## config.mk

```make
export PLATFORM = ihp-sg13g2
export DESIGN_NAME = fifo_wr_arbiter_flat
export DESIGN_NICKNAME = d
export VERILOG_FILES = /design/src/rtl/fifo_wr_arbiter_if.sv /design/src/rtl/fifo_wr_arbiter.sv /design/src/flat_wrapper.sv
export SDC_FILE = /design/constraint.sdc
export NUM_CORES = 1
export LEC_CHECK = 0
export BUFFER_PORTS_ARGS = -buffer_cell sg13g2_buf_2
export CAP_MARGIN = 40
export CORE_MARGIN = 20
export CORE_UTILIZATION = 38
export DETAILED_ROUTE_END_ITERATION = 6
export GPL_TIMING_DRIVEN = 0
export PLACE_DENSITY_LB_ADDON = 0.15
export SKIP_CTS_REPAIR_TIMING = 1
export SYNTH_ARGS = -nofsm -noshare
export SYNTH_HDL_FRONTEND = slang
export SYNTH_SLANG_ARGS = --single-unit
```

## constraint.sdc

```tcl
create_clock -name wr_clk -period 2.4 [get_ports wr_clk]
set_input_delay 0 -clock wr_clk [delete_from_list [all_inputs] [get_ports wr_clk]]
set_output_delay 0 -clock wr_clk [all_outputs]
set_load 0.01 [all_outputs]
```

## src/rtl/fifo_wr_arbiter_if.sv

```systemverilog
// Bundle shared by the write arbiter: requester channels, FIFO write port and grant status.
// The master view belongs to the arbiter; the slave view belongs to the requesters plus FIFO.
interface fifo_wr_arbiter_if #(
  parameter int NUM_REQ    = 4,
  parameter int DATA_WIDTH = 64
);
  localparam int ID_W = (NUM_REQ > 1) ? $clog2(NUM_REQ) : 1;

  logic [NUM_REQ-1:0]            req_valid;
  logic [NUM_REQ*DATA_WIDTH-1:0] req_data;
  logic [NUM_REQ-1:0]            req_ready;
  logic                          fifo_full;
  logic                          fifo_prog_full;
  logic                          fifo_wr_en;
  logic [DATA_WIDTH-1:0]         fifo_din;
  logic                          grant_vld;
  logic [ID_W-1:0]               grant_id;
  logic                          burst_done;

  modport master (
    input  req_valid, req_data, fifo_full, fifo_prog_full,
    output req_ready, fifo_wr_en, fifo_din, grant_vld, grant_id, burst_done
  );

  modport slave (
    output req_valid, req_data, fifo_full, fifo_prog_full,
    input  req_ready, fifo_wr_en, fifo_din, grant_vld, grant_id, burst_done
  );
endinterface

```

## src/rtl/fifo_wr_arbiter.sv

```systemverilog
// Round-robin burst arbiter that funnels NUM_REQ requester channels into one FIFO
// write port. A grant lasts up to BURST_LEN accepted beats or until the granted
// channel drops valid; at least one IDLE cycle separates consecutive bursts.
module fifo_wr_arbiter #(
  parameter int NUM_REQ    = 4,
  parameter int DATA_WIDTH = 64,
  parameter int BURST_LEN  = 16
) (
  input  logic                 wr_clk,
  input  logic                 global_rst,
  fifo_wr_arbiter_if.master    bus
);
  localparam int ID_W  = (NUM_REQ > 1) ? $clog2(NUM_REQ) : 1;
  localparam int CNT_W = $clog2(BURST_LEN + 1);

  typedef enum logic {
    IDLE  = 1'b0,
    BURST = 1'b1
  } state_t;

  state_t          state_r;
  logic [ID_W-1:0] rr_ptr_r;
  logic [ID_W-1:0] grant_id_r;
  logic [CNT_W-1:0] beat_cnt_r;
  logic            burst_done_r;

  logic            sel_found_s;
  logic [ID_W-1:0] sel_id_s;
  logic [ID_W:0]   rr_sum_s;
  logic [ID_W-1:0] rr_idx_s;
  logic            cur_valid_s;
  logic            wr_en_s;
  logic            last_beat_s;
  logic            burst_end_s;
  logic [ID_W-1:0] next_ptr_s;
  logic [NUM_REQ-1:0]    ready_s;
  logic [DATA_WIDTH-1:0] din_s;

  // Round-robin search: first valid channel at or after rr_ptr, wrapping to 0.
  always_comb begin
    sel_found_s = 1'b0;
    sel_id_s    = rr_ptr_r;
    rr_sum_s    = '0;
    rr_idx_s    = '0;
    for (int k = 0; k < NUM_REQ; k++) begin
      rr_sum_s = {1'b0, rr_ptr_r} + (ID_W+1)'(k);
      if (rr_sum_s >= (ID_W+1)'(NUM_REQ)) begin
        rr_sum_s = rr_sum_s - (ID_W+1)'(NUM_REQ);
      end else begin
        rr_sum_s = rr_sum_s;
      end
      rr_idx_s = rr_sum_s[ID_W-1:0];
      if (!sel_found_s && bus.req_valid[rr_idx_s]) begin
        sel_found_s = 1'b1;
        sel_id_s    = rr_idx_s;
      end else begin
        sel_found_s = sel_found_s;
      end
    end
  end

  // Write-side qualifiers for the granted channel and the two burst-end conditions.
  always_comb begin
    cur_valid_s = bus.req_valid[grant_id_r];
    wr_en_s     = (state_r == BURST) && cur_valid_s && !bus.fifo_full;
    last_beat_s = wr_en_s && (beat_cnt_r == CNT_W'(BURST_LEN - 1));
    burst_end_s = (state_r == BURST) && (!cur_valid_s || last_beat_s);
    if (grant_id_r == ID_W'(NUM_REQ - 1)) begin
      next_ptr_s = '0;
    end else begin
      next_ptr_s = grant_id_r + ID_W'(1);
    end
  end

  // Only the granted channel sees ready, and only while the FIFO has room.
  always_comb begin
    ready_s = '0;
    if (state_r == BURST) begin
      ready_s[grant_id_r] = !bus.fifo_full;
    end else begin
      ready_s = '0;
    end
  end

  // Data mux follows grant_id in every state so fifo_din is never undefined.
  always_comb begin
    din_s = '0;
    for (int i = 0; i < NUM_REQ; i++) begin
      if (grant_id_r == ID_W'(i)) begin
        din_s = bus.req_data[i*DATA_WIDTH +: DATA_WIDTH];
      end else begin
        din_s = din_s;
      end
    end
  end

  // Arbitration FSM: grant selection, beat counting, burst end and round-robin update.
  always_ff @(posedge wr_clk or posedge global_rst) begin
    if (global_rst) begin
      state_r      <= IDLE;
      rr_ptr_r     <= '0;
      grant_id_r   <= '0;
      beat_cnt_r   <= '0;
      burst_done_r <= 1'b0;
    end else begin
      case (state_r)
        IDLE: begin
          burst_done_r <= 1'b0;
          if (!bus.fifo_prog_full && sel_found_s) begin
            grant_id_r <= sel_id_s;
            beat_cnt_r <= '0;
            state_r    <= BURST;
          end
        end
        BURST: begin
          if (wr_en_s) begin
            beat_cnt_r <= beat_cnt_r + CNT_W'(1);
          end
          if (burst_end_s) begin
            state_r      <= IDLE;
            rr_ptr_r     <= next_ptr_s;
            burst_done_r <= 1'b1;
          end else begin
            burst_done_r <= 1'b0;
          end
        end
        default: begin
          state_r      <= IDLE;
          burst_done_r <= 1'b0;
        end
      endcase
    end
  end

  assign bus.req_ready  = ready_s;
  assign bus.fifo_wr_en = wr_en_s;
  assign bus.fifo_din   = din_s;
  assign bus.grant_vld  = (state_r == BURST);
  assign bus.grant_id   = grant_id_r;
  assign bus.burst_done = burst_done_r;

endmodule

```

## src/flat_wrapper.sv

```systemverilog
// flat-port wrapper written by rule: the top's interface ports become plain ports
module fifo_wr_arbiter_flat 
#(
  parameter int NUM_REQ    = 4,
  parameter int DATA_WIDTH = 64,
  parameter int BURST_LEN  = 16
)
  (wr_clk, global_rst, bus_req_valid, bus_req_data, bus_fifo_full, bus_fifo_prog_full, bus_req_ready, bus_fifo_wr_en, bus_fifo_din, bus_grant_vld, bus_grant_id, bus_burst_done);
  fifo_wr_arbiter_if #(.NUM_REQ(NUM_REQ), .DATA_WIDTH(DATA_WIDTH)) bus_i ();
  input  logic wr_clk;
  input  logic global_rst;
  input wire logic [$bits(bus_i.req_valid)-1:0] bus_req_valid;
  input wire logic [$bits(bus_i.req_data)-1:0] bus_req_data;
  input wire logic [$bits(bus_i.fifo_full)-1:0] bus_fifo_full;
  input wire logic [$bits(bus_i.fifo_prog_full)-1:0] bus_fifo_prog_full;
  output wire logic [$bits(bus_i.req_ready)-1:0] bus_req_ready;
  output wire logic [$bits(bus_i.fifo_wr_en)-1:0] bus_fifo_wr_en;
  output wire logic [$bits(bus_i.fifo_din)-1:0] bus_fifo_din;
  output wire logic [$bits(bus_i.grant_vld)-1:0] bus_grant_vld;
  output wire logic [$bits(bus_i.grant_id)-1:0] bus_grant_id;
  output wire logic [$bits(bus_i.burst_done)-1:0] bus_burst_done;
  assign bus_i.req_valid = bus_req_valid;
  assign bus_i.req_data = bus_req_data;
  assign bus_i.fifo_full = bus_fifo_full;
  assign bus_i.fifo_prog_full = bus_fifo_prog_full;
  assign bus_req_ready = bus_i.req_ready;
  assign bus_fifo_wr_en = bus_i.fifo_wr_en;
  assign bus_fifo_din = bus_i.fifo_din;
  assign bus_grant_vld = bus_i.grant_vld;
  assign bus_grant_id = bus_i.grant_id;
  assign bus_burst_done = bus_i.burst_done;
  fifo_wr_arbiter #(.NUM_REQ(NUM_REQ), .DATA_WIDTH(DATA_WIDTH), .BURST_LEN(BURST_LEN)) u_core (.wr_clk(wr_clk), .global_rst(global_rst), .bus(bus_i));
endmodule
```

## ihp-sg13g2_excerpts/config.mk

```make
# Excerpt of ihp-sg13g2/config.mk
# The design's config.mk overrides what is set with ?=.
export DONT_USE_CELLS += \
sg13g2_lgcp_1 \
sg13g2_sighold \
sg13g2_slgcp_1 \
sg13g2_dfrbp_2
export MIN_ROUTING_LAYER    ?= Metal2
export MAX_ROUTING_LAYER    ?= Metal5
```

## ihp-sg13g2_excerpts/tech.lef

```lef
# Excerpt of ihp-sg13g2/lef/sg13g2_tech.lef
LAYER Metal1
  TYPE ROUTING ;
  DIRECTION HORIZONTAL ;
  PITCH 0.42 ;
  WIDTH 0.16 ;
END Metal1
LAYER Metal2
  TYPE ROUTING ;
  DIRECTION VERTICAL ;
  PITCH 0.48 ;
  WIDTH 0.20 ;
END Metal2
LAYER Metal3
  TYPE ROUTING ;
  DIRECTION HORIZONTAL ;
  PITCH 0.42 ;
  WIDTH 0.20 ;
END Metal3
LAYER Metal4
  TYPE ROUTING ;
  DIRECTION VERTICAL ;
  PITCH 0.48 ;
  WIDTH 0.20 ;
END Metal4
LAYER Metal5
  TYPE ROUTING ;
  DIRECTION HORIZONTAL ;
  PITCH 0.42 ;
  WIDTH 0.20 ;
END Metal5
# Excerpt of ihp-sg13g2/lef/sg13g2_stdcell.lef
SITE CoreSite
  CLASS CORE ;
  SIZE 0.48 BY 3.78 ;
END CoreSite
```

## ihp-sg13g2_excerpts/setRC.tcl

```tcl
# Excerpt of ihp-sg13g2/setRC.tcl
# Resistance in kohm and capacitance in pF, per um of wire. Final timing uses extracted values instead.
set_layer_rc -layer Metal2 -resistance 2.53519E-03 -capacitance 1.69121E-04
set_layer_rc -layer Metal3 -resistance 1.54329E-03 -capacitance 1.82832E-04
set_layer_rc -layer Metal4 -resistance 6.31424E-04 -capacitance 1.66454E-04
set_layer_rc -layer Metal5 -resistance 6.84051E-04 -capacitance 8.57431E-05
set_wire_rc -signal -resistance 2.07259E-03 -capacitance 1.73072E-04
set_wire_rc -clock -resistance 2.48603E-03 -capacitance 1.44812E-04
```

## ihp-sg13g2_excerpts/cells.lib

```liberty
/* Parts of the Liberty data used for synthesis and timing (excerpt, values as in the source).
   Cells: for some kinds of gate, the type with the most instances after synthesis of the first run.
   It also covers part of the worst setup path after layout of the first run. Delay tables are given
   for some arcs of that path, cut to the rows and columns near its slews and loads. Of an arc's
   conditions, only those that set its delay on the path are kept. Everything else is left out. */
/* ihp-sg13g2/lib/sg13g2_stdcell_typ_1p20V_25C.lib */
library (sg13g2_stdcell_typ_1p20V_25C) {
  delay_model : table_lookup;
  capacitive_load_unit (1,pf);
  leakage_power_unit : "1pW";
  time_unit : "1ns";
  voltage_unit : "1V";
  nom_temperature : 25;
  nom_voltage : 1.2;
  operating_conditions (sg13g2_stdcell_typ_1p20V_25C) {
    process : 1;
    temperature : 25;
    voltage : 1.2;
  }
  lu_table_template (TIMING_DELAY_7x7ds1) {
    variable_1 : input_net_transition;
    variable_2 : total_output_net_capacitance;
  }
  cell (sg13g2_buf_1) {
    area : 7.2576;
    pin (X) {
      direction : "output";
      function : "A";
      timing () {
        related_pin : "A";
        timing_sense : positive_unate;
        timing_type : combinational;
        cell_rise (TIMING_DELAY_7x7ds1) {
          index_1 ("0.0186, 0.0966, 0.174, 0.3294, 0.6408");
          index_2 ("0.001, 0.0234, 0.039, 0.0648, 0.108");
          values ( \
            "0.0497009, 0.115315, 0.158891, 0.230819, 0.350969", \
            "0.0829743, 0.149228, 0.192875, 0.26469, 0.385024", \
            "0.103788, 0.170779, 0.214343, 0.286279, 0.406452", \
            "0.132908, 0.202704, 0.246186, 0.317797, 0.437829", \
            "0.172056, 0.249008, 0.292117, 0.363637, 0.483223" \
          );
        }
      }
    }
    pin (A) {
      direction : "input";
      capacitance : 0.00226339;
      rise_capacitance : 0.00229273;
      fall_capacitance : 0.00223405;
    }
  }
  cell (sg13g2_buf_2) {
    area : 9.072;
    pin (X) {
      direction : "output";
      function : "A";
      timing () {
        related_pin : "A";
        timing_sense : positive_unate;
        timing_type : combinational;
        cell_fall (TIMING_DELAY_7x7ds1) {
          index_1 ("0.0186, 0.0966");
          index_2 ("0.001, 0.0468, 0.078");
          values ( \
            "0.0610477, 0.122568, 0.157706", \
            "0.0973287, 0.160149, 0.195372" \
          );
        }
      }
    }
    pin (A) {
      direction : "input";
      capacitance : 0.00261926;
      rise_capacitance : 0.002663;
      fall_capacitance : 0.00257552;
    }
  }
  cell (sg13g2_buf_8) {
    area : 23.5872;
    pin (X) {
      direction : "output";
      function : "A";
      timing () {
        related_pin : "A";
        timing_sense : positive_unate;
        timing_type : combinational;
        cell_rise (TIMING_DELAY_7x7ds1) {
          index_1 ("0.0186, 0.0966, 0.174, 0.3294, 0.6408");
          index_2 ("0.001, 0.1872, 0.312");
          values ( \
            "0.0558704, 0.128711, 0.172578", \
            "0.0936785, 0.167695, 0.211413", \
            "0.118276, 0.194256, 0.23788", \
            "0.153844, 0.234287, 0.277558", \
            "0.202884, 0.292883, 0.335451" \
          );
        }
      }
    }
    pin (A) {
      direction : "input";
      capacitance : 0.00856578;
      rise_capacitance : 0.00870885;
      fall_capacitance : 0.00842272;
    }
  }
  cell (sg13g2_dfrbpq_1) {
    area : 48.9888;
    cell_leakage_power : 510.516;
    pin (Q) {
      direction : "output";
      function : "IQ";
      timing () {
        related_pin : "CLK";
        timing_sense : non_unate;
        timing_type : rising_edge;
        cell_rise (TIMING_DELAY_7x7ds1) {
          index_1 ("0.0186, 0.0966");
          index_2 ("0.001, 0.0234, 0.039");
          values ( \
            "0.156312, 0.221556, 0.264872", \
            "0.193883, 0.259702, 0.303134" \
          );
        }
      }
    }
    pin (CLK) {
      direction : "input";
      capacitance : 0.00276968;
      rise_capacitance : 0.00296935;
      fall_capacitance : 0.00253673;
    }
    pin (D) {
      direction : "input";
      capacitance : 0.00141962;
      rise_capacitance : 0.00140953;
      fall_capacitance : 0.00142972;
    }
    pin (RESET_B) {
      direction : "input";
      capacitance : 0.00508666;
      rise_capacitance : 0.00509659;
      fall_capacitance : 0.00507838;
    }
    ff (IQ,IQN) {
      clear : "RESET_B'";
      clocked_on : "CLK";
      next_state : "D";
    }
  }
  cell (sg13g2_mux4_1) {
    area : 38.1024;
    cell_leakage_power : 464.975;
    pin (X) {
      direction : "output";
      function : "(A0*(!S0*!S1))+(A1*(S0*!S1))+(A2*(!S0*S1))+(A3*(S0*S1))";
      timing () {
        related_pin : "S1";
        timing_sense : negative_unate;
        timing_type : combinational;
        when : "(A1 * !A3 * S0)";
        cell_fall (TIMING_DELAY_7x7ds1) {
          index_1 ("0.0966, 0.174, 0.3294");
          index_2 ("0.001, 0.0234");
          values ( \
            "0.141587, 0.220567", \
            "0.163688, 0.241839", \
            "0.193455, 0.271671" \
          );
        }
      }
    }
    pin (A0) {
      direction : "input";
      capacitance : 0.0027824;
      rise_capacitance : 0.00282588;
      fall_capacitance : 0.00273892;
    }
    pin (A1) {
      direction : "input";
      capacitance : 0.00275974;
      rise_capacitance : 0.00280055;
      fall_capacitance : 0.00271894;
    }
    pin (A2) {
      direction : "input";
      capacitance : 0.00278105;
      rise_capacitance : 0.0028228;
      fall_capacitance : 0.0027393;
    }
    pin (A3) {
      direction : "input";
      capacitance : 0.00284281;
      rise_capacitance : 0.00288339;
      fall_capacitance : 0.00280222;
    }
    pin (S0) {
      direction : "input";
      capacitance : 0.00824878;
      rise_capacitance : 0.00983066;
      fall_capacitance : 0.0066669;
    }
    pin (S1) {
      direction : "input";
      capacitance : 0.00501805;
      rise_capacitance : 0.0050733;
      fall_capacitance : 0.0049628;
    }
  }
  cell (sg13g2_o21ai_1) {
    area : 9.072;
    cell_leakage_power : 126.64;
    pin (Y) {
      direction : "output";
      function : "!((A1+A2)*B1)";
    }
    pin (A1) {
      direction : "input";
      capacitance : 0.00337155;
      rise_capacitance : 0.00346418;
      fall_capacitance : 0.00327892;
    }
    pin (A2) {
      direction : "input";
      capacitance : 0.0033406;
      rise_capacitance : 0.00352754;
      fall_capacitance : 0.00315366;
    }
    pin (B1) {
      direction : "input";
      capacitance : 0.00320963;
      rise_capacitance : 0.00329962;
      fall_capacitance : 0.00311964;
    }
  }
}
```

### Cells and area after synthesis of the first run, for the excerpt's cell types

Cells by type
* mux4_1: number 64, total area 2438.6 um2
* o21ai_1: number 13, total area 117.9 um2
* dfrbpq_1: number 11, total area 538.9 um2
* buf_1: number 9, total area 65.3 um2
* buf_2: number 6, total area 54.4 um2
* buf_8: number 5, total area 117.9 um2
* types not in the excerpt (25): number 70, total area 707.5 um2
* total: number 178, total area 4040.5 um2

### Worst setup path after layout of the first run, arc by arc

With extracted wires. A load is pins plus wire; the timer also models wire resistance, so a delay can differ from the table's value at that load.

* path type: flip-flop to output port
* launch clock arrival: 0.1673 ns

Arc by arc
* dfrbpq_1: arc CLK->Q, edge in and out rise->rise, wire delay to the input 0.0000 ns, input slew 0.0416 ns, output load 0.0144 pF, arc delay 0.2065 ns, output arrival 0.3738 ns
* buf_8: arc A->X, edge in and out rise->rise, wire delay to the input 0.0002 ns, input slew 0.0670 ns, output load 0.0170 pF, arc delay 0.0856 ns, output arrival 0.4596 ns
* buf_1: arc A->X, edge in and out rise->rise, wire delay to the input 0.0003 ns, input slew 0.0240 ns, output load 0.0508 pF, arc delay 0.1935 ns, output arrival 0.6533 ns
* buf_8: arc A->X, edge in and out rise->rise, wire delay to the input 0.0012 ns, input slew 0.2114 ns, output load 0.0170 pF, arc delay 0.1334 ns, output arrival 0.7878 ns
* buf_1: arc A->X, edge in and out rise->rise, wire delay to the input 0.0001 ns, input slew 0.0311 ns, output load 0.0926 pF, arc delay 0.3119 ns, output arrival 1.0999 ns
* buf_1: arc A->X, edge in and out rise->rise, wire delay to the input 0.0002 ns, input slew 0.3794 ns, output load 0.0184 pF, arc delay 0.1940 ns, output arrival 1.2942 ns
* buf_1: arc A->X, edge in and out rise->rise, wire delay to the input 0.0002 ns, input slew 0.0881 ns, output load 0.0624 pF, arc delay 0.2532 ns, output arrival 1.5476 ns
* mux4_1: arc S1->X, edge in and out rise->fall, wire delay to the input 0.0020 ns, input slew 0.2579 ns, output load 0.0089 pF, arc delay 0.2072 ns, output arrival 1.7567 ns
* buf_2: arc A->X, edge in and out fall->fall, wire delay to the input 0.0001 ns, input slew 0.0603 ns, output load 0.0155 pF, arc delay 0.1000 ns, output arrival 1.8568 ns

* data arrival time: 1.8571 ns
* required time: 2.4000 ns
* setup slack: 0.5429 ns

==> results of run 1 <==
[cell type report]
class / instances / share of cell area, %
Multi-Input combinational cell: 134 / 43.8
Buffer: 22 / 3.68
Clock buffer: 3 / 0.601
Sequential cell: 11 / 7.44
Timing Repair Buffer: 351 / 43.5
Clock inverter: 1 / 0.0752
Inverter: 11 / 0.902
[power by group]
group          internal (uW)  switching (uW)  total (uW)
combinational           1550            1050        2590
clock                   47.2            38.8        86.1
sequential               332            23.9         356
[synthesized netlist by cell type, types with 4 or more instances]
| cell | n |
|---|---|
| buf_1 | 9 |
| buf_8 | 5 |
| dfrbpq_1 | 11 |
| mux2_1 | 4 |
| nor3_1 | 4 |
| mux4_1 | 64 |
| o21ai_1 | 13 |
| a22oi_1 | 4 |
| nor2_1 | 4 |
| buf_2 | 6 |
| a21oi_1 | 6 |
| inv_1 | 10 |
| nand2_1 | 8 |
[cell usage in the layout (no fill, tap or decap), types with 2 or more instances in the layout]
cell type / instances
buf_2: 340
mux4_1: 64
buf_1: 26
o21ai_1: 13
inv_1: 11
dfrbpq_1: 11
nand2_1: 8
a21oi_1: 6
buf_8: 5
buf_4: 5
mux2_1: 4
nor3_1: 4
a22oi_1: 4
nor2_1: 4
or3_1: 3
nand3_1: 3
nor3_2: 2
nand3b_1: 2
or2_1: 2
a21o_1: 2
nand4_1: 2
nand2b_1: 2
and2_1: 2
[flip-flops by register name, indices dropped and copies added, names as in the netlist]
register	count
u_core.rr_ptr_r	2
u_core.bus.burst_done	1
u_core.bus.grant_vld	1
u_core.bus.grant_id	2
u_core.beat_cnt_r	5
[stage by stage]
| stage | utilization (%) | total power (uW) | hold WS, ps | area, um^2 | setup WS [ps] |
|---|---|---|---|---|---|
| 2_1_floorplan | - | 2040 | 113 | 4040 | 1370 |
| 3_3_place_gp | 70.0 | 2850 | 230 | 7070 | 1330 |
| 3_5_place_dp | 71.3 | 2940 | 231 | 7190 | 727 |
| 4_1_cts | 71.7 | 3030 | 82.6 | 7240 | 507 |
| 5_1_grt | 71.7 | 3160 | 92.0 | 7240 | 435 |
| 6_report | 71.7 | 3030 | 87.5 | 7240 | 543 |
[logic make-up after synthesis]
family          Yosys count
mux                      69
flops                    11
xor+xnor                  1
simple gates             38
buf+inv                  33
compound gates           26
[how the worst max path moves through the flow]
| stage | start | end | slack [ps] | depth (start not counted) |
|---|---|---|---|---|
| final | u_core.bus.grant_id[0] | bus_fifo_din[41] | 540 | 8 |
| after global routing | u_core.bus.grant_id[0] | bus_fifo_din[41] | 430 | 8 |
| after CTS | u_core.bus.grant_id[0] | bus_fifo_din[41] | 510 | 8 |
| after detailed placement | u_core.bus.grant_id[0] | bus_fifo_din[41] | 730 | 8 |
| after global placement | u_core.bus.grant_id[1] | u_core.beat_cnt_r[4] | 1330 | 7 |
| after floorplan | u_core.bus.grant_id[1] | u_core.beat_cnt_r[3] | 1370 | 7 |
[worst max-delay path: stages, from the launching register on]
cell,delay [ps]
dfrbpq_1,210
buf_8,90
buf_1,190
buf_8,130
buf_1,310
buf_1,190
buf_1,250
mux4_1,210
buf_2,100
[layer usage]
| layer | vias up | wire length (um) | GRT usage (%) |
|---|---|---|---|
| Metal1 | 1542 | - | - |
| Metal2 | 1546 | 12100 | 38.2 |
| Metal3 | 145 | 10200 | 23.2 |
| Metal4 | 6 | 1280 | 1.50 |
| Metal5 | - | 165 | 0.411 |
==> flow_summary.yaml, run 1 <==
min_path:
  worstHoldEndpoint: "u_core.beat_cnt_r[2]"
  hp-start: "bus_fifo_prog_full"
  hold_depth: 3
  hp-class: "primary input to flop"
sta:
  fin_crit_sh_pct: 77.4
  worst_slew_pin_slew_ps: 397
  drv_slew: 0
  period_minus_slack_ps: 1860
  relSlewSlack_pct: 84.2
  drv_fanout: 0
  tns_ps: 0
  max_freq_ghz: 0.538
  final_hold_viol_count: 0
  setup_viol: 0
  rsz0062_at_grt: "no"
  clock-skew-final_ps: 0.526
yosys:
  ys.flop_type: "dfrbpq_1"
  ys_types: 31
  syn_avg_cell_area_um2: 22.7
  synth_comb_area_leader: "multiplexers"
  yosys_warnings: 1
  ys_seq_area_share_pct: 13.3
  synth_top_area_cell: "mux4_1"
  synth_seq_cells: 11
  syn_area_mm2: 0.00404
  synth_compound_area_share_pct: 6.33
  synth.top_cell.area_share_pct: 60.4
  synth_simple_gate_area_share_pct: 9.12
  synth_xor_area_share_pct: 0.359
  syn-instance-count: 178
  ys_top_cells_by_area: "mux4_1 (60%), dfrbpq_1 (13%), buf_8 (2.9%)"
  synthMuxAreaShare_pct: 62.6
  synth_nets: 442
setup_path:
  crit_path_end_kind: "output port"
  start_kind: "flop"
  crit_fanout: 8
  path_class: "flop to output port"
  worstPathArrival_ps: 1860
  r2r_end: "u_core.rr_ptr_r[0]"
  critPathRequiredTime_ps: 2400
  reg2reg_slack_ps: 760
  r2r_start: "u_core.bus.grant_id[0]"
  r2r_cells: 7
placed_design:
  port_buffers: 334
  dp_hpwl_mm: 21.9
  dp.cells: 529
  place_congestion: 0.721
floorplanning:
  ios: 337
  die_h_um: 143
  tap_cells: 0
  fp.coreArea_mm2: 0.0101
  fp-row-count: 26
  die_w_um: 143
  initial_utilization_pct: 40.0
  die_area_mm2: 0.0205
grt:
  grt_max_degree: 9
  grtUsageTotal_pct: 15.3
  grt_pass1_wl_mm: 31.4
  antenna_found_initial: 0
  grt_pass1_vias: 3374
  overflow: 0
cells_and_area:
  nNetsFinal: 798
  fill_cells: 502
  multi_input_area_mm2: 0.00317
  drive_above_1_share_pct: 66.8
  instances_no_fill: 533
  num_antenna_cells: 0
  seq_area_um2: 539
  area.growth.synth_to_final_pct: 79.3
detailed_routing:
  totalWireLength_mm: 23.7
  drc_errors: 0
  antenna_left: 0
  vias: 3239
  drt_pass1_iterations: 4
  via_per_inst: 6.08
  first_iter_violations: 231
  wl_per_cell_um: 44.4
pwr:
  ir_worst_vdd_v: 0.00442
  p_leak_uw: 0.239
  p_per_area_mw_per_mm2: 419
cts:
  clock_latency_ps: 170
  cts_tree: "done"
  root_buffer: "buf_4"
  cts_buffer_depth: 2
  cts_max_level: 1
  cts_buffers: 3
  numClockSinks: 11
  clkTransAtPathRegs_ps: 40
outcome:
  status: "completed"
job:
  maxCapViolCount: 0
Note: power is estimated with default switching activity, not from simulation.
==> run 2, diff against run 1 <==
Settings changed: CORE_UTILIZATION 38 to 32.
Clock period 2.4 ns to 1.67 ns, I/O delays scaled along.
==> run 2 against run 1 <==
Net effect:
- sequential power increased by 44%
- non-clock buffer count unchanged
- critical endpoint is now bus_fifo_din[53]
- highest routed layer is now Metal4
- combinational power increased by 44%
- critical path type unchanged
- cell count unchanged
- global-route usage decreased by 2.3 points
==> flow_summary.yaml, run 2 (synthesis gave the netlist of run 1 again) <==
floorplanning:
  initial_utilization_pct: 33.0
  fp-row-count: 29
  die_h_um: 152
  fp.coreArea_mm2: 0.0123
  tap_cells: 0
  ios: 337
  die_w_um: 152
  die_area_mm2: 0.0232
placed_design:
  place_congestion: 0.767
  dp_hpwl_mm: 21.5
  port_buffers: 334
  placed_area_mm2: 0.00719
setup_path:
  crit_chain: "buf_8, buf_8, buf_1, buf_1, buf_1, mux4_1, buf_2"
  crit_buf_inv: 6
  path_class: "flop to output port"
  crit_path_end_kind: "output port"
  worstPathArrival_ps: 1550
  cp.depth: 7
  cpPeakStageDelay_ps: 280
  timing.critical_path.mode_cell: "buf_1"
  start_kind: "flop"
  slowest_stage: "buf_1"
  r2r_cells: 7
  critPathRequiredTime_ps: 1670
  cp_top_family: "buffers and inverters"
  crit_fanout: 8
cts:
  root_buffer: "buf_4"
  clock_latency_ps: 170
  numClockSinks: 11
  cts_buffer_depth: 2
  clkTransAtPathRegs_ps: 50
  cts_max_level: 1
  cts_buffers: 3
  cts_tree: "done"
grt:
  overflow: 0
  grtUsageTotal_pct: 13.0
  grt_pass1_wl_mm: 31.8
  grt_pass1_vias: 3509
  antenna_found_initial: 0
  grt_max_degree: 9
cells_and_area:
  final_cell_mix: "buf_2 (344), mux4_1 (64), buf_1 (22), o21ai_1 (13)"
  area.growth.synth_to_final_pct: 79.4
  drive_above_1_share_pct: 67.5
  largest-register: "u_core.beat_cnt_r"
  largest_reg_flops: 5
  utilization_pct: 59.1
  layout_commonest_cell: "buf_2"
  num_antenna_cells: 0
  design_area_mm2: 0.00725
  nNetsFinal: 798
pwr:
  p_per_area_mw_per_mm2: 601
  ir_worst_vdd_v: 0.0120
  p_leak_uw: 0.376
job:
  maxCapViolCount: 0
outcome:
  status: "completed"
detailed_routing:
  via_per_inst: 6.01
  drc_errors: 0
  first_iter_violations: 155
  antenna_left: 0
  totalWireLength_mm: 23.4
  vias: 3203
  wl_per_cell_um: 43.9
  drt_pass1_iterations: 4
sta:
  relSlewSlack_pct: 83.9
  final_hold_viol_count: 0
  worst_slew_pin_slew_ps: 404
  drv_fanout: 0
  clock-skew-final_ps: 3.61
  max_freq_ghz: 0.646
  setup_viol: 0
  fin_crit_sh_pct: 92.7
  drv_slew: 0
  period_minus_slack_ps: 1550
  rsz0062_at_grt: "no"
min_path:
  hp-class: "primary input to async pin"
[run 2: cell count changes in the layout (fill, tap and decap cells not counted)]
cell / previous run / this run
buf_1: 26 / 22
buf_2: 340 / 344
[run 2: through the flow]
step                hold slack, ps  instances  worst slack [ps]  TNS (ps)  power [uW]
floorplan                      113        178               643         0        2940
global placement               230        512               585         0        4100
detailed placement             234        529              83.4         0        4230
CTS                           85.0        533              -118      -762        4360
global route                  98.4        533              23.4         0        4550
finish                        89.5        533               122         0        4360
[run 2: worst paths after layout]
kind,start,to,slack [ps]
max in group asynchronous,global_rst,u_core.beat_cnt_r[2],1280
hold reg to reg,u_core.beat_cnt_r[3],u_core.beat_cnt_r[3],340
min in group wr_clk,bus_req_valid[1],u_core.bus.grant_id[1],90
setup / recovery,u_core.bus.grant_id[1],bus_fifo_din[53],120
hold / removal,global_rst,u_core.bus.grant_vld,90
setup reg to reg,u_core.bus.grant_vld,u_core.beat_cnt_r[3],420
[run 2: layer usage]
metal   vias up  global-route usage (%)  wire (um)
Metal1     1539                       -          -
Metal2     1588                    30.8      11700
Metal3       76                    21.7      11100
Metal4        0                   0.748        634
Metal5        -                       0          0
[run 2: final cells by class]
type                    count  area, um^2
plain buffers              22         267
fillers                   661        5010
flip-flops and latches     11         539
repair buffers            351        3160
clock buffers               3        43.5
multi-input cells         134        3170
inverters                  11        65.3
clock inverters             1        5.44
[run 2: worst register-to-register path: stages, from the launching register on]
cell and delay [ps]:
dfrbpq_1 200, buf_4 100, buf_1 160, nand3b_1 180, nor2b_1 120, a21oi_2 110, nor4_1 170, a21o_1 100
[run 2: power by group]
group	internal [uW]	switching [uW]
sequential	477	36.9
combinational	2220	1500
clock	67.8	57.5
==> run 3, diff against run 2 <==
Settings changed: BUFFER_PORTS_ARGS -buffer_cell sg13g2_buf_2 to not set, CORE_UTILIZATION 32 to 57, DONT_BUFFER_PORTS set to 1.
==> run 3 against run 2 <==
Net effect:
- the run now ends with hold timing unresolved
- combinational power is 23% lower
- clock skew shrank 0.56 ps
- register-to-register slack got worse by 40 ps
- cell count shrank 63%
- sequential share of layout area increased by 5.3 points
- hold slack worse by 97 ps
- setup slack better by 44 ps
- critical path type unchanged
==> flow_summary.yaml, run 3 (synthesis gave the netlist of run 1 again) <==
sta:
  drv_slew: 0
  worst_slew_pin_slew_ps: 381
  drv_fanout: 0
  rsz0062_at_grt: "no"
  holdWs_ps: -7.38
  relSlewSlack_pct: 84.8
  setup_viol: 0
  clock-skew-final_ps: 3.06
  fin_crit_sh_pct: 90.1
  period_minus_slack_ps: 1500
  max_freq_ghz: 0.665
  final_hold_viol_count: 1
pwr:
  p_per_area_mw_per_mm2: 833
  p_leak_uw: 0.183
  clockPowerShare_pct: 3.6
  power.switching_uw: 1320
  p_int_uw: 2190
  ir_worst_vdd_v: 0.00724
  power_uw: 3510
  switching_share_pct: 37.6
  share_seq_of_total_power_pct: 15.2
  combPwrFrac_pct: 81.2
job:
  maxCapViolCount: 0
outcome:
  status: "finished with violations"
  violations: "hold timing"
cells_and_area:
  instances_no_fill: 199
  multi_input_area_mm2: 0.00317
  seq_area_um2: 539
  nNetsFinal: 464
  num_antenna_cells: 0
  largest-register: "u_core.beat_cnt_r"
  layout_commonest_cell: "mux4_1"
  fill_cells: 314
  area.growth.synth_to_final_pct: 4.40
  largest_reg_flops: 5
  drive_above_1_share_pct: 12.6
  final_cell_mix: "mux4_1 (64), buf_1 (23), o21ai_1 (13), inv_1 (11), dfrbpq_1 (11)"
detailed_routing:
  wl_metal2_mm: 8.21
  drt_pass1_iterations: 4
  vias: 2061
  dr_wl_metal3_mm: 7.96
  first_iter_violations: 213
  antenna_left: 0
  via_per_inst: 10.4
  routed-wl-metal4_mm: 1.08
  drc_errors: 0
  wl_per_cell_um: 89.2
  totalWireLength_mm: 17.7
min_path:
  hp-class: "primary input to flop"
  hp-start: "bus_req_valid[1]"
cts:
  cts_buffers: 3
  clock_latency_ps: 170
  clkTransAtPathRegs_ps: 40
  numClockSinks: 11
  root_buffer: "buf_4"
  cts_tree: "done"
  cts_buffer_depth: 2
  cts_max_level: 1
setup_path:
  crit_fanout: 8
  critPathRequiredTime_ps: 1670
  path_class: "flop to output port"
  worstPathArrival_ps: 1500
  r2r_start: "u_core.bus.grant_vld"
  crit_path_end_kind: "output port"
  start_kind: "flop"
  crit_path_start: "u_core.bus.grant_id[1]"
floorplanning:
  die_w_um: 124
  tap_cells: 0
  fp.coreArea_mm2: 0.00667
  die_h_um: 124
  die_area_mm2: 0.0154
  initial_utilization_pct: 60.6
  ios: 337
  fp-row-count: 21
grt:
  top_usage_layer: "Metal2"
  overflow: 0
  grt_max_degree: 11
  grt_pass1_wl_mm: 23.7
  grt_util_metal3_pct: 23.2
  grt_util_metal2_pct: 33.5
  antenna_found_initial: 0
  grt_use_metal4_pct: 3.15
  grt_pass1_vias: 2183
  grtUsageTotal_pct: 15.0
placed_design:
  dp.cells: 192
  port_buffers: 0
  dp_hpwl_mm: 16.8
  place_congestion: 0.827
run 3: power by group through the flow:
stage / registers, uW / clock network, uW / logic [uW]
global route: 543 / 135 / 3000
CTS: 537 / 128 / 2850
detailed placement: 541 / 0 / 2850
finish: 534 / 125 / 2850
floorplan: 522 / 0 / 2410
global placement: 537 / 0 / 2740
run 3: cell type report:
cell class,count,share of cell area (%)
Inverter,11,1.55
Sequential cell,11,12.8
Clock buffer,3,1.03
Buffer,22,6.32
Multi-Input combinational cell,134,75.1
Timing Repair Buffer,17,3.05
Clock inverter,1,0.129
run 3: critical path: stages (launching register included):
cell      delay (ps)
dfrbpq_1         240
buf_8            110
buf_8             80
buf_1            260
buf_1            180
buf_1            220
mux4_1           240
run 3: through the flow:
step | TNS (ps) | util [%] | instance area (um^2) | setup slack (ps)
after global routing | 0 | 63.3 | 4220 | 75.4
after detailed placement | 0 | 62.1 | 4140 | 57.4
after floorplan | 0 | - | 4040 | 643
after CTS | -875 | 62.9 | 4190 | -137
after global placement | 0 | 60.6 | 4040 | 532
final | 0 | 63.3 | 4220 | 165
run 3: path summary, 6_finish.rpt:
check | endpoint | slack [ps] | cells past startpoint
setup / recovery | bus_fifo_din[48] | 170 | 6
hold / removal | u_core.bus.grant_id[1] | -7 | 3
setup reg to reg | u_core.beat_cnt_r[4] | 380 | 8
hold reg to reg | u_core.beat_cnt_r[3] | 330 | 1
max in group asynchronous | u_core.bus.grant_vld | 1350 | 2
min in group asynchronous | u_core.rr_ptr_r[1] | 30 | 1
run 3: layer usage:
| metal | vias to the layer above | share of wire, % |
|---|---|---|
| Metal3 | 119 | 45 |
| Metal5 | - | 2.8 |
| Metal1 | 871 | - |
| Metal4 | 24 | 6.1 |
| Metal2 | 1047 | 46 |
